## src/rtl/if_id_pipe_buf_pkg.sv

```systemverilog
// Shared widths, default NOP encoding and buffer state encoding for the IF->ID boundary.
package if_id_pipe_buf_pkg;

    localparam int unsigned IsizeDef    = 32;
    localparam int unsigned AsizeDef    = 32;
    localparam logic [31:0] NopInstrDef = 32'h0000_0000;

    // Number of valid entries held: EMPTY (0), ONE (main only), FULL (main + skid).
    typedef enum logic [1:0] {
        StEmpty = 2'd0,
        StOne   = 2'd1,
        StFull  = 2'd2
    } buf_state_e;

endpackage

```

## src/rtl/if_id_pipe_buf_data_slot.sv

```systemverilog
// Instruction+PC storage slot: load-enable register, cleared to {NOP, 0} on reset or clear.
module if_id_pipe_buf_data_slot #(
    parameter int unsigned        INSTR_W   = 32,
    parameter int unsigned        PC_W      = 32,
    parameter logic [INSTR_W-1:0] CLR_INSTR = '0
) (
    input  logic               clk,
    input  logic               rst,
    input  logic               clr_i,
    input  logic               ld_i,
    input  logic [INSTR_W-1:0] instr_i,
    input  logic [PC_W-1:0]    pc_i,
    output logic [INSTR_W-1:0] instr_o,
    output logic [PC_W-1:0]    pc_o
);

    logic [INSTR_W-1:0] instr_q;
    logic [PC_W-1:0]    pc_q;

    // Clear wins over load; data only moves on an explicit load so idle-bus garbage stays out.
    always_ff @(posedge clk or posedge rst) begin
        if (rst) begin
            instr_q <= CLR_INSTR;
            pc_q    <= '0;
        end else if (clr_i) begin
            instr_q <= CLR_INSTR;
            pc_q    <= '0;
        end else if (ld_i) begin
            instr_q <= instr_i;
            pc_q    <= pc_i;
        end
    end

    assign instr_o = instr_q;
    assign pc_o    = pc_q;

endmodule

```

## src/rtl/if_id_pipe_buf.sv

```systemverilog
// IF->ID pipeline buffer: 2-entry skid buffer with valid/ready on both sides, registered
// if_ready and a synchronous flush for fetch redirects.
module if_id_pipe_buf
    import if_id_pipe_buf_pkg::*;
#(
    parameter int unsigned      ISIZE     = IsizeDef,
    parameter int unsigned      ASIZE     = AsizeDef,
    parameter logic [ISIZE-1:0] NOP_INSTR = ISIZE'(NopInstrDef)
) (
    input  logic             clk,
    input  logic             rst,
    input  logic             flush,
    input  logic             if_valid,
    output logic             if_ready,
    input  logic [ISIZE-1:0] if_instr,
    input  logic [ASIZE-1:0] if_pc,
    output logic             id_valid,
    input  logic             id_ready,
    output logic [ISIZE-1:0] id_instr,
    output logic [ASIZE-1:0] id_pc
);

    buf_state_e state_q, state_d;
    logic       id_valid_q;
    logic       if_ready_q;

    logic push, pop;
    logic main_ld, main_clr, main_from_skid;
    logic skid_ld, skid_clr;

    logic [ISIZE-1:0] main_instr_d, skid_instr_q;
    logic [ASIZE-1:0] main_pc_d, skid_pc_q;

    assign push = if_valid & if_ready_q;
    assign pop  = id_valid_q & id_ready;

    // Next-state and slot control decode; flush overrides any push/pop in the same cycle.
    always_comb begin
        state_d        = state_q;
        main_ld        = 1'b0;
        main_clr       = 1'b0;
        main_from_skid = 1'b0;
        skid_ld        = 1'b0;
        skid_clr       = 1'b0;
        if (flush) begin
            state_d  = StEmpty;
            main_clr = 1'b1;
            skid_clr = 1'b1;
        end else begin
            unique case (state_q)
                StEmpty: begin
                    if (push) begin
                        state_d = StOne;
                        main_ld = 1'b1;
                    end
                end
                StOne: begin
                    if (push && !pop) begin
                        state_d = StFull;
                        skid_ld = 1'b1;
                    end else if (push && pop) begin
                        main_ld = 1'b1;
                    end else if (pop) begin
                        // Draining the last entry puts NOP/0 back on the decode side.
                        state_d  = StEmpty;
                        main_clr = 1'b1;
                    end
                end
                StFull: begin
                    if (pop) begin
                        state_d        = StOne;
                        main_ld        = 1'b1;
                        main_from_skid = 1'b1;
                    end
                end
                default: begin
                    state_d  = StEmpty;
                    main_clr = 1'b1;
                    skid_clr = 1'b1;
                end
            endcase
        end
    end

    // Main slot refills from skid when it exists, otherwise straight from fetch.
    always_comb begin
        main_instr_d = if_instr;
        main_pc_d    = if_pc;
        if (main_from_skid) begin
            main_instr_d = skid_instr_q;
            main_pc_d    = skid_pc_q;
        end
    end

    // State register plus flopped decodes so both handshake outputs come straight from flops.
    always_ff @(posedge clk or posedge rst) begin
        if (rst) begin
            state_q    <= StEmpty;
            id_valid_q <= 1'b0;
            if_ready_q <= 1'b1;
        end else begin
            state_q    <= state_d;
            id_valid_q <= (state_d != StEmpty);
            if_ready_q <= (state_d != StFull);
        end
    end

    if_id_pipe_buf_data_slot #(
        .INSTR_W   (ISIZE),
        .PC_W      (ASIZE),
        .CLR_INSTR (NOP_INSTR)
    ) u_main_slot (
        .clk     (clk),
        .rst     (rst),
        .clr_i   (main_clr),
        .ld_i    (main_ld),
        .instr_i (main_instr_d),
        .pc_i    (main_pc_d),
        .instr_o (id_instr),
        .pc_o    (id_pc)
    );

    if_id_pipe_buf_data_slot #(
        .INSTR_W   (ISIZE),
        .PC_W      (ASIZE),
        .CLR_INSTR (NOP_INSTR)
    ) u_skid_slot (
        .clk     (clk),
        .rst     (rst),
        .clr_i   (skid_clr),
        .ld_i    (skid_ld),
        .instr_i (if_instr),
        .pc_i    (if_pc),
        .instr_o (skid_instr_q),
        .pc_o    (skid_pc_q)
    );

    assign id_valid = id_valid_q;
    assign if_ready = if_ready_q;

endmodule

```

## config.mk

```make
export PLATFORM = asap7
export DESIGN_NAME = if_id_pipe_buf
export DESIGN_NICKNAME = d
export VERILOG_FILES = /design/src/rtl/if_id_pipe_buf_pkg.sv /design/src/rtl/if_id_pipe_buf_data_slot.sv /design/src/rtl/if_id_pipe_buf.sv
export SDC_FILE = /design/constraint.sdc
export NUM_CORES = 1
export LEC_CHECK = 0
export BUFFER_PORTS_ARGS = -buffer_cell BUFx2_ASAP7_75t_R
export CORE_MARGIN = 0.5
export CORE_UTILIZATION = 50
export CORNER = BC
export DETAILED_ROUTE_END_ITERATION = 10
export PLACE_DENSITY = 0.76
export SLEW_MARGIN = 20
export SYNTH_ARGS = -nofsm -noshare
export SYNTH_HDL_FRONTEND = slang
export SYNTH_SLANG_ARGS = --single-unit
```

## constraint.sdc

```tcl
# times in ps, capacitances in fF
create_clock -name clk -period 525 [get_ports clk]
set_clock_uncertainty 10 [all_clocks]
set_input_delay 0 -clock clk [delete_from_list [all_inputs] [get_ports clk]]
set_output_delay 0 -clock clk [all_outputs]
set_load 1 [all_outputs]
```

==> results of run 1 <==
## through the flow
| step | utilization [%] | cells | hold WS, ps | setup slack (ps) | area (um2) |
|---|---|---|---|---|---|
| after global routing | 76.90 | 1291 | 2.641 | 221.7 | 135.2 |
| after global placement | 58.59 | 911 | 3.022 | 249.0 | 103.0 |
| final | 76.90 | 1291 | 3.996 | 226.2 | 135.2 |
| after detailed placement | 59.39 | 917 | 3.311 | 243.8 | 104.4 |
| after CTS | 70.64 | 1140 | -54.74 | 238.1 | 124.1 |
| after floorplan | - | 730 | -14.70 | 171.5 | 94.96 |
## area by class of cell
class | instances | area [um2]
Timing Repair Buffer | 486 | 36.45
Multi-Input combinational cell | 276 | 28.24
Tie cell | 132 | 5.774
Clock buffer | 28 | 5.540
Clock inverter | 4 | 0.3062
Inverter | 135 | 5.949
Fill cell | 727 | 40.59
Tap cell | 98 | 2.858
Sequential cell | 132 | 50.04
## routing by layer
layer	routed length [um]	share of wire (%)	vias to the layer above
M4	246	11	117
M2	682	29	4454
M5	85	3.7	0
M1	-	-	3112
M7	0	0	-
M6	0	0	0
M3	1297	56	718
## flip-flops by register name, summed over array words and instances, names as in the netlist
name	cells
id_valid	1
if_ready	1
state_q	2
u_main_slot.instr_o	32
u_main_slot.pc_o	32
u_skid_slot.instr_o	32
u_skid_slot.pc_o	32
## cells in the mapped netlist
library cell / instances / area [um2]
XNOR2x2: 1 / 0.1604
AND3x1: 1 / 0.08748
NOR2x1: 67 / 5.861
INVx2: 1 / 0.05832
INVx1: 134 / 5.861
OAI21x1: 2 / 0.2333
OR5x1: 1 / 0.1166
BUFx2: 39 / 2.843
BUFx4f: 2 / 0.2333
AOI22x1: 1 / 0.1458
DFFASRHQNx1: 132 / 50.04
BUFx6f: 12 / 1.750
TIEHIx1: 1 / 0.04374
OA22x2: 1 / 0.1458
AO32x1: 129 / 15.05
OA21x2: 3 / 0.3062
BUFx3: 2 / 0.1750
AO21x1: 65 / 5.686
AND2x2: 4 / 0.3499
NAND2x1: 1 / 0.08748
## worst max-delay path: stages (launching register included)
cell and delay (ps):
DFFASRHQNx1 51, INVx2 11, OR5x2 69, BUFx3 67, NOR2x1 20, AO21x1 15
AO32x1 19
## power groups by stage
stage	combinational (uW)	clock, uW	sequential (uW)
after floorplan	125	0	306
after global placement	165	0	307
after detailed placement	175	0	308
after CTS	209	449	302
after global routing	250	461	304
final	240	449	303
## how the worst max path moves through the flow
| stage | from | endpoint | slack, ps | cells after the start |
|---|---|---|---|---|
| 6_report | state_q[0]$_DFF_PP0_ | u_main_slot.pc_o[28]$_DFFE_PP0P_ | 226 | 6 |
| 5_1_grt | state_q[0]$_DFF_PP0_ | u_main_slot.pc_o[28]$_DFFE_PP0P_ | 222 | 6 |
| 4_1_cts | state_q[0]$_DFF_PP0_ | u_main_slot.pc_o[24]$_DFFE_PP0P_ | 238 | 6 |
| 3_5_place_dp | state_q[0]$_DFF_PP0_ | u_main_slot.pc_o[24]$_DFFE_PP0P_ | 244 | 6 |
| 3_3_place_gp | state_q[1]$_DFF_PP0_ | u_main_slot.pc_o[28]$_DFFE_PP0P_ | 249 | 5 |
| 2_1_floorplan | rst | if_ready$_DFF_PP1_ | 172 | 1 |
## cells by family (layout without fill, tap and decap cells)
group / count (synthesis) / count (layout) / share of synthesized area [%]
DFF: 132 / 132 / 56.08
and+or+nand+nor: 74 / 74 / 7.288
xor gates and xnor gates: 1 / 1 / 0.1797
AOI/OAI and AO/OA: 201 / 201 / 24.17
other: 1 / 132 / 0.04902
buffers and inverters: 190 / 653 / 12.24
## timing repair
action	4_1_cts	5_1_grt
hold buffers	191	151
resized for setup	0	0
hold endpoints to repair	228	130
==> metrics.txt, run 1 <==
status=completed; Fin. Hold Viols=0; Initial Util=50.77%; Final min period=298.8 ps; Least-Margin Pin Slew=171.1 ps; pin count of the biggest net entering global routing=66; CTS Buf Count=17; max-cap violations=0; CP endpoint kind=flop; port bufs=134; sw power=289.9 uW; Flop pwr share=30.6%; register area share after synthesis=56.08%; via count=8401; M4 GRT Util=3.164%; worst reg2reg setup slack=226 ps; crit path launch type=flop; required time worst endpoint=560 ps; most frequent cells in the layout=BUFx2, INVx1, DFFASRHQNx1, TIEHIx1, AO32x1; routing usage on M3=27.50%; CTS sink cnt=132; FF-to-FF path depth=6; RSZ-0062 raised after global routing=false; Yosys warnings=1; crit path DAT=334 ps; crit path max fanout=60; Total GRT Usage=12.12%; vias in the first global route=7363; average vias per placed instance=6.507; Ports=135; Final Max Slew Viols=0; Post-Synthesis Cells=599; DRT iter0 DRCs=228; Clk pwr share=45.3%; Cell variety after synth=20; die outline height=14.36 um; Worst-Skew Late Latency=61 ps; final antenna-violating net count=0; First-pass DRT Iterations=4; M2 Use GR=24.76%; Tcrit/Tclk final=56.92%; Pwr Density=7334 nW/um2; setup TNS=0 ps; drt total wl=2.312 mm; internal power=701.4 uW; total power=991.3 uW; Routed WL per cell=1.791 um; GRT busiest layer=M3; commonest non-fill, non-tap cell in the layout=BUFx2; first-pass GRT wire length=3.296 mm; Final HPWL DP=1.220 mm; Clock Tree Root=BUFx4; Post-layout nets=1249; die span in x=14.36 um; Post-CTS Setup Bufs=0; Layout area overhead=51.47%; Core ar.=175.7 um2; Avg Inst Size Synth=0.1490 um2; Residual DRC=0; CTS tree=done; H-tree levels=4; Slew Limit Headroom=46.52%; Max Fclk=3.347 GHz; n_diodes=0; Switching Fraction=29.24%; clock transition at the registers of the reported paths=12 ps; Leakage=0.06026 uW; #FFs+latches synth=132; total die area=206.2 um2; clock buffer depth=2; cell row count=49; VDD IR-drop max=3.218 mV; final setup vio count=0; grt total ovfl=0; Reg2Reg Capture Point=u_main_slot.pc_o[28]$_DFFE_PP0P_; Hold Path Class=input port to asynchronous set/reset pin; share of layout cells above drive strength 1=44.43%; Crit Path Category=flop to flop; mapped cell area=89.23 um2; Final GP Congestion=0.5502; Logic pwr share=24.2%; worst r2r src=state_q[0]$_DFF_PP0_
Power figures use the tool's default switching activity.
==> inputs of run 2 (changes only) <==
--- a/config.mk
+++ b/config.mk
@@ -5,12 +5,13 @@
 export SDC_FILE = /design/constraint.sdc
 export NUM_CORES = 1
 export LEC_CHECK = 0
+export ABC_AREA = 1
 export BUFFER_PORTS_ARGS = -buffer_cell BUFx2_ASAP7_75t_R
 export CORE_MARGIN = 0.5
 export CORE_UTILIZATION = 50
 export CORNER = BC
 export DETAILED_ROUTE_END_ITERATION = 10
-export PLACE_DENSITY = 0.76
+export PLACE_DENSITY = 0.77
 export SLEW_MARGIN = 20
 export SYNTH_ARGS = -nofsm -noshare
 export SYNTH_HDL_FRONTEND = slang
==> constraint.sdc (replaced) <==
# times in ps, capacitances in fF
create_clock -name clk -period 250 [get_ports clk]
set_clock_uncertainty 10 [all_clocks]
set_input_delay 0 -clock clk [delete_from_list [all_inputs] [get_ports clk]]
set_output_delay 0 -clock clk [all_outputs]
set_load 1 [all_outputs]
==> run 2 against run 1 <==
Net effect: the run now ends with setup timing unresolved; global-route usage up 0.058 points; fmax up 4.5%; sequential cell count unchanged; via count up 24%; clock power up 92%; non-clock buffer count up 78; hold slack worse by 1.1 ps; final area up 31%; critical path depth up 1; sequential share of layout area down 8.7 points; critical path type unchanged; largest power group unchanged.
==> metrics.txt, run 2 <==
drt total wl=3.065 mm; Final min period=285.9 ps; cell row count=58; required time worst endpoint=295 ps; Core ar.=246.9 um2; CTS sink cnt=132; CP endpoint kind=flop; VDD IR-drop max=5.789 mV; #FFs+latches synth=132; via count=10440; vias in the first global route=9353; port bufs=134; area leader, netlist=DFFASRHQNx1; Total GRT Usage=12.18%; adder-cell share of the synthesized area=0%; PostCTS Resize Cnt=0; Max Fclk=3.498 GHz; worst r2r src=state_q[0]$_DFF_PP0_; status=finished with violations; Post-Synthesis Cells=889; DRT iter0 DRCs=180; Yosys warnings=1; Leakage=0.08530 uW; n_diodes=0; CTS Buf Count=17; Storage cell area=50.04 um2; Least-Margin Pin Slew=195.5 ps; Clock Tree Root=BUFx4; Cell variety after synth=23; Final Max Slew Viols=0; first-pass GRT wire length=4.477 mm; Residual DRC=0; simple-gate portion of the synthesized area=27.40%; Slew Limit Headroom=38.90%; top post-synthesis cells by area=DFFASRHQNx1, NAND3x1, NAND2x1; commonest non-fill, non-tap cell in the layout=BUFx2; most instantiated cells after synthesis=INVx1, NAND2x1, DFFASRHQNx1; H-tree levels=4; placed instance count=1223; Hold Path Class=input port to flop; most frequent cells in the layout=BUFx2, INVx1, NAND2x1, DFFASRHQNx1, TIEHIx1; Synth top area share=39.99%; Final HPWL DP=1.614 mm; CTS tree=done; Worst-Skew Late Latency=62 ps; max-cap violations=0; clock buffer depth=2; final setup vio count=59; die outline height=16.82 um; Final WS setup=-35.89 ps; Compound-Gate Fraction of Synth Area=20.06%; Pwr Density=13010 nW/um2; Final GP Congestion=0.5279; Layout area overhead=41.00%; register area share after synthesis=39.99%; Routed WL per cell=1.846 um; crit path max fanout=65; FF-to-FF path depth=7; setup TNS=-798.8 ps; hold path cells=9; fill count=1052; Post-layout nets=1600; worst reg2reg setup slack=-36 ps; main combinational cell family by area after synthesis=simple AND/OR/NAND/NOR gates; die span in x=16.82 um; crit path launch type=flop; post-synthesis xor/xnor area fraction=0%; count leader, synth=INVx1; grt total ovfl=0; worst hold path startpoint=if_pc[2]; Avg Inst Size Synth=0.1408 um2; clock transition at the registers of the reported paths=12 ps; Post-CTS Setup Bufs=0; post-route insts no fill=1660; share of layout cells above drive strength 1=39.70%; Reg2Reg Capture Point=u_main_slot.pc_o[25]$_DFFE_PP0P_; mapped cell area=125.1 um2; Fin. Hold Viols=0; multi-input logic area=59.60 um2; pin count of the biggest net entering global routing=66; Tcrit/Tclk final=114.4%; failing checks=setup timing; Top FF cell, synth=DFFASRHQNx1; Hold Path Sink=u_main_slot.pc_o[2]$_DFFE_PP0P_; Ports=135; crit path DAT=331 ps; Initial Util=50.68%; total die area=282.9 um2; final antenna-violating net count=0; average vias per placed instance=6.291; Synth async-reset ratio=100.0%; First-pass DRT Iterations=4; Crit Path Category=flop to flop
[run 2: cell types whose count changed in the layout (fill, tap and decap cells not counted), moves of 7 or more]
cell,previous run,this run
NAND2x1,1,132
OAI22x1,0,64
NOR2x1,67,10
BUFx6f,1,8
AOI21x1,0,66
NAND3x1,0,128
BUFx3,4,13
OAI21x1,2,67
AO32x1,129,0
INVx1,133,197
BUFx2,477,539
AO21x1,65,2
[run 2: where the power goes]
part / total, uW / switching, uW / internal (uW)
combinational: 763 / 456 / 307
sequential: 671 / 39.6 / 631
clock: 862 / 355 / 507
[run 2: worst max path at each step]
stage | from | depth (start not counted) | end
global placement | state_q[0]$_DFF_PP0_ | 8 | u_main_slot.pc_o[23]$_DFFE_PP0P_
floorplan | state_q[1]$_DFF_PP0_ | 8 | u_main_slot.instr_o[0]$_DFFE_PP0P_
global route | state_q[0]$_DFF_PP0_ | 7 | u_main_slot.pc_o[26]$_DFFE_PP0P_
finish | state_q[0]$_DFF_PP0_ | 7 | u_main_slot.pc_o[25]$_DFFE_PP0P_
detailed placement | state_q[0]$_DFF_PP0_ | 8 | u_main_slot.pc_o[23]$_DFFE_PP0P_
CTS | state_q[0]$_DFF_PP0_ | 8 | u_main_slot.pc_o[31]$_DFFE_PP0P_
[run 2: final cells by class]
cell class | count | area share, %
Timing Repair Buffer | 564 | 24.57
Clock buffer | 22 | 2.471
Inverter | 204 | 5.156
Sequential cell | 132 | 28.36
Tie cell | 132 | 3.272
Clock inverter | 10 | 0.4793
Multi-Input combinational cell | 480 | 33.78
Tap cell | 116 | 1.917
[run 2: stage by stage]
| stage | utilization, % | hold WS (ps) | worst slack (ps) | area [um2] | total power [uW] |
|---|---|---|---|---|---|
| finish | 71.46 | 2.853 | -35.89 | 176.4 | 2296 |
| detailed placement | 57.39 | 4.608 | 21.78 | 141.7 | 1292 |
| global route | 71.46 | 1.806 | -50.85 | 176.4 | 2361 |
| global placement | 57.39 | 4.457 | 23.04 | 141.7 | 1287 |
| CTS | 66.94 | -57.65 | 17.25 | 165.3 | 2230 |
| floorplan | - | -10.51 | 49.36 | 130.9 | 1154 |
[run 2: cell families after synthesis]
logic type / count (synthesis)
buffers and inverters: 276
AND/OR/NAND/NOR: 280
flip-flops: 132
AO/OA/AOI/OAI: 200
other: 1
[run 2: worst max-delay path: stages, from the launching register on]
cell,delay (ps)
DFFASRHQNx1,69
NAND2x1,27
NOR2x2,15
BUFx24,25
NAND3x1,37
AOI21x1,12
NAND2x1,14
NAND2x1,8
[run 2: metal layers]
| metal | global-route usage (%) | vias to the layer above | wire length [um] |
|---|---|---|---|
| M1 | - | 3949 | - |
| M2 | 27.57 | 5640 | 979 |
| M3 | 26.55 | 752 | 1703 |
| M4 | 2.477 | 102 | 312 |
| M5 | 2.591 | 0 | 70 |
| M6 | 0 | 0 | 0 |
| M7 | 0 | - | 0 |
[run 2: timing repair]
action                     CTS  global route
hold buffers               252           153
setup endpoints to repair    0             0
hold endpoints to repair   264           228
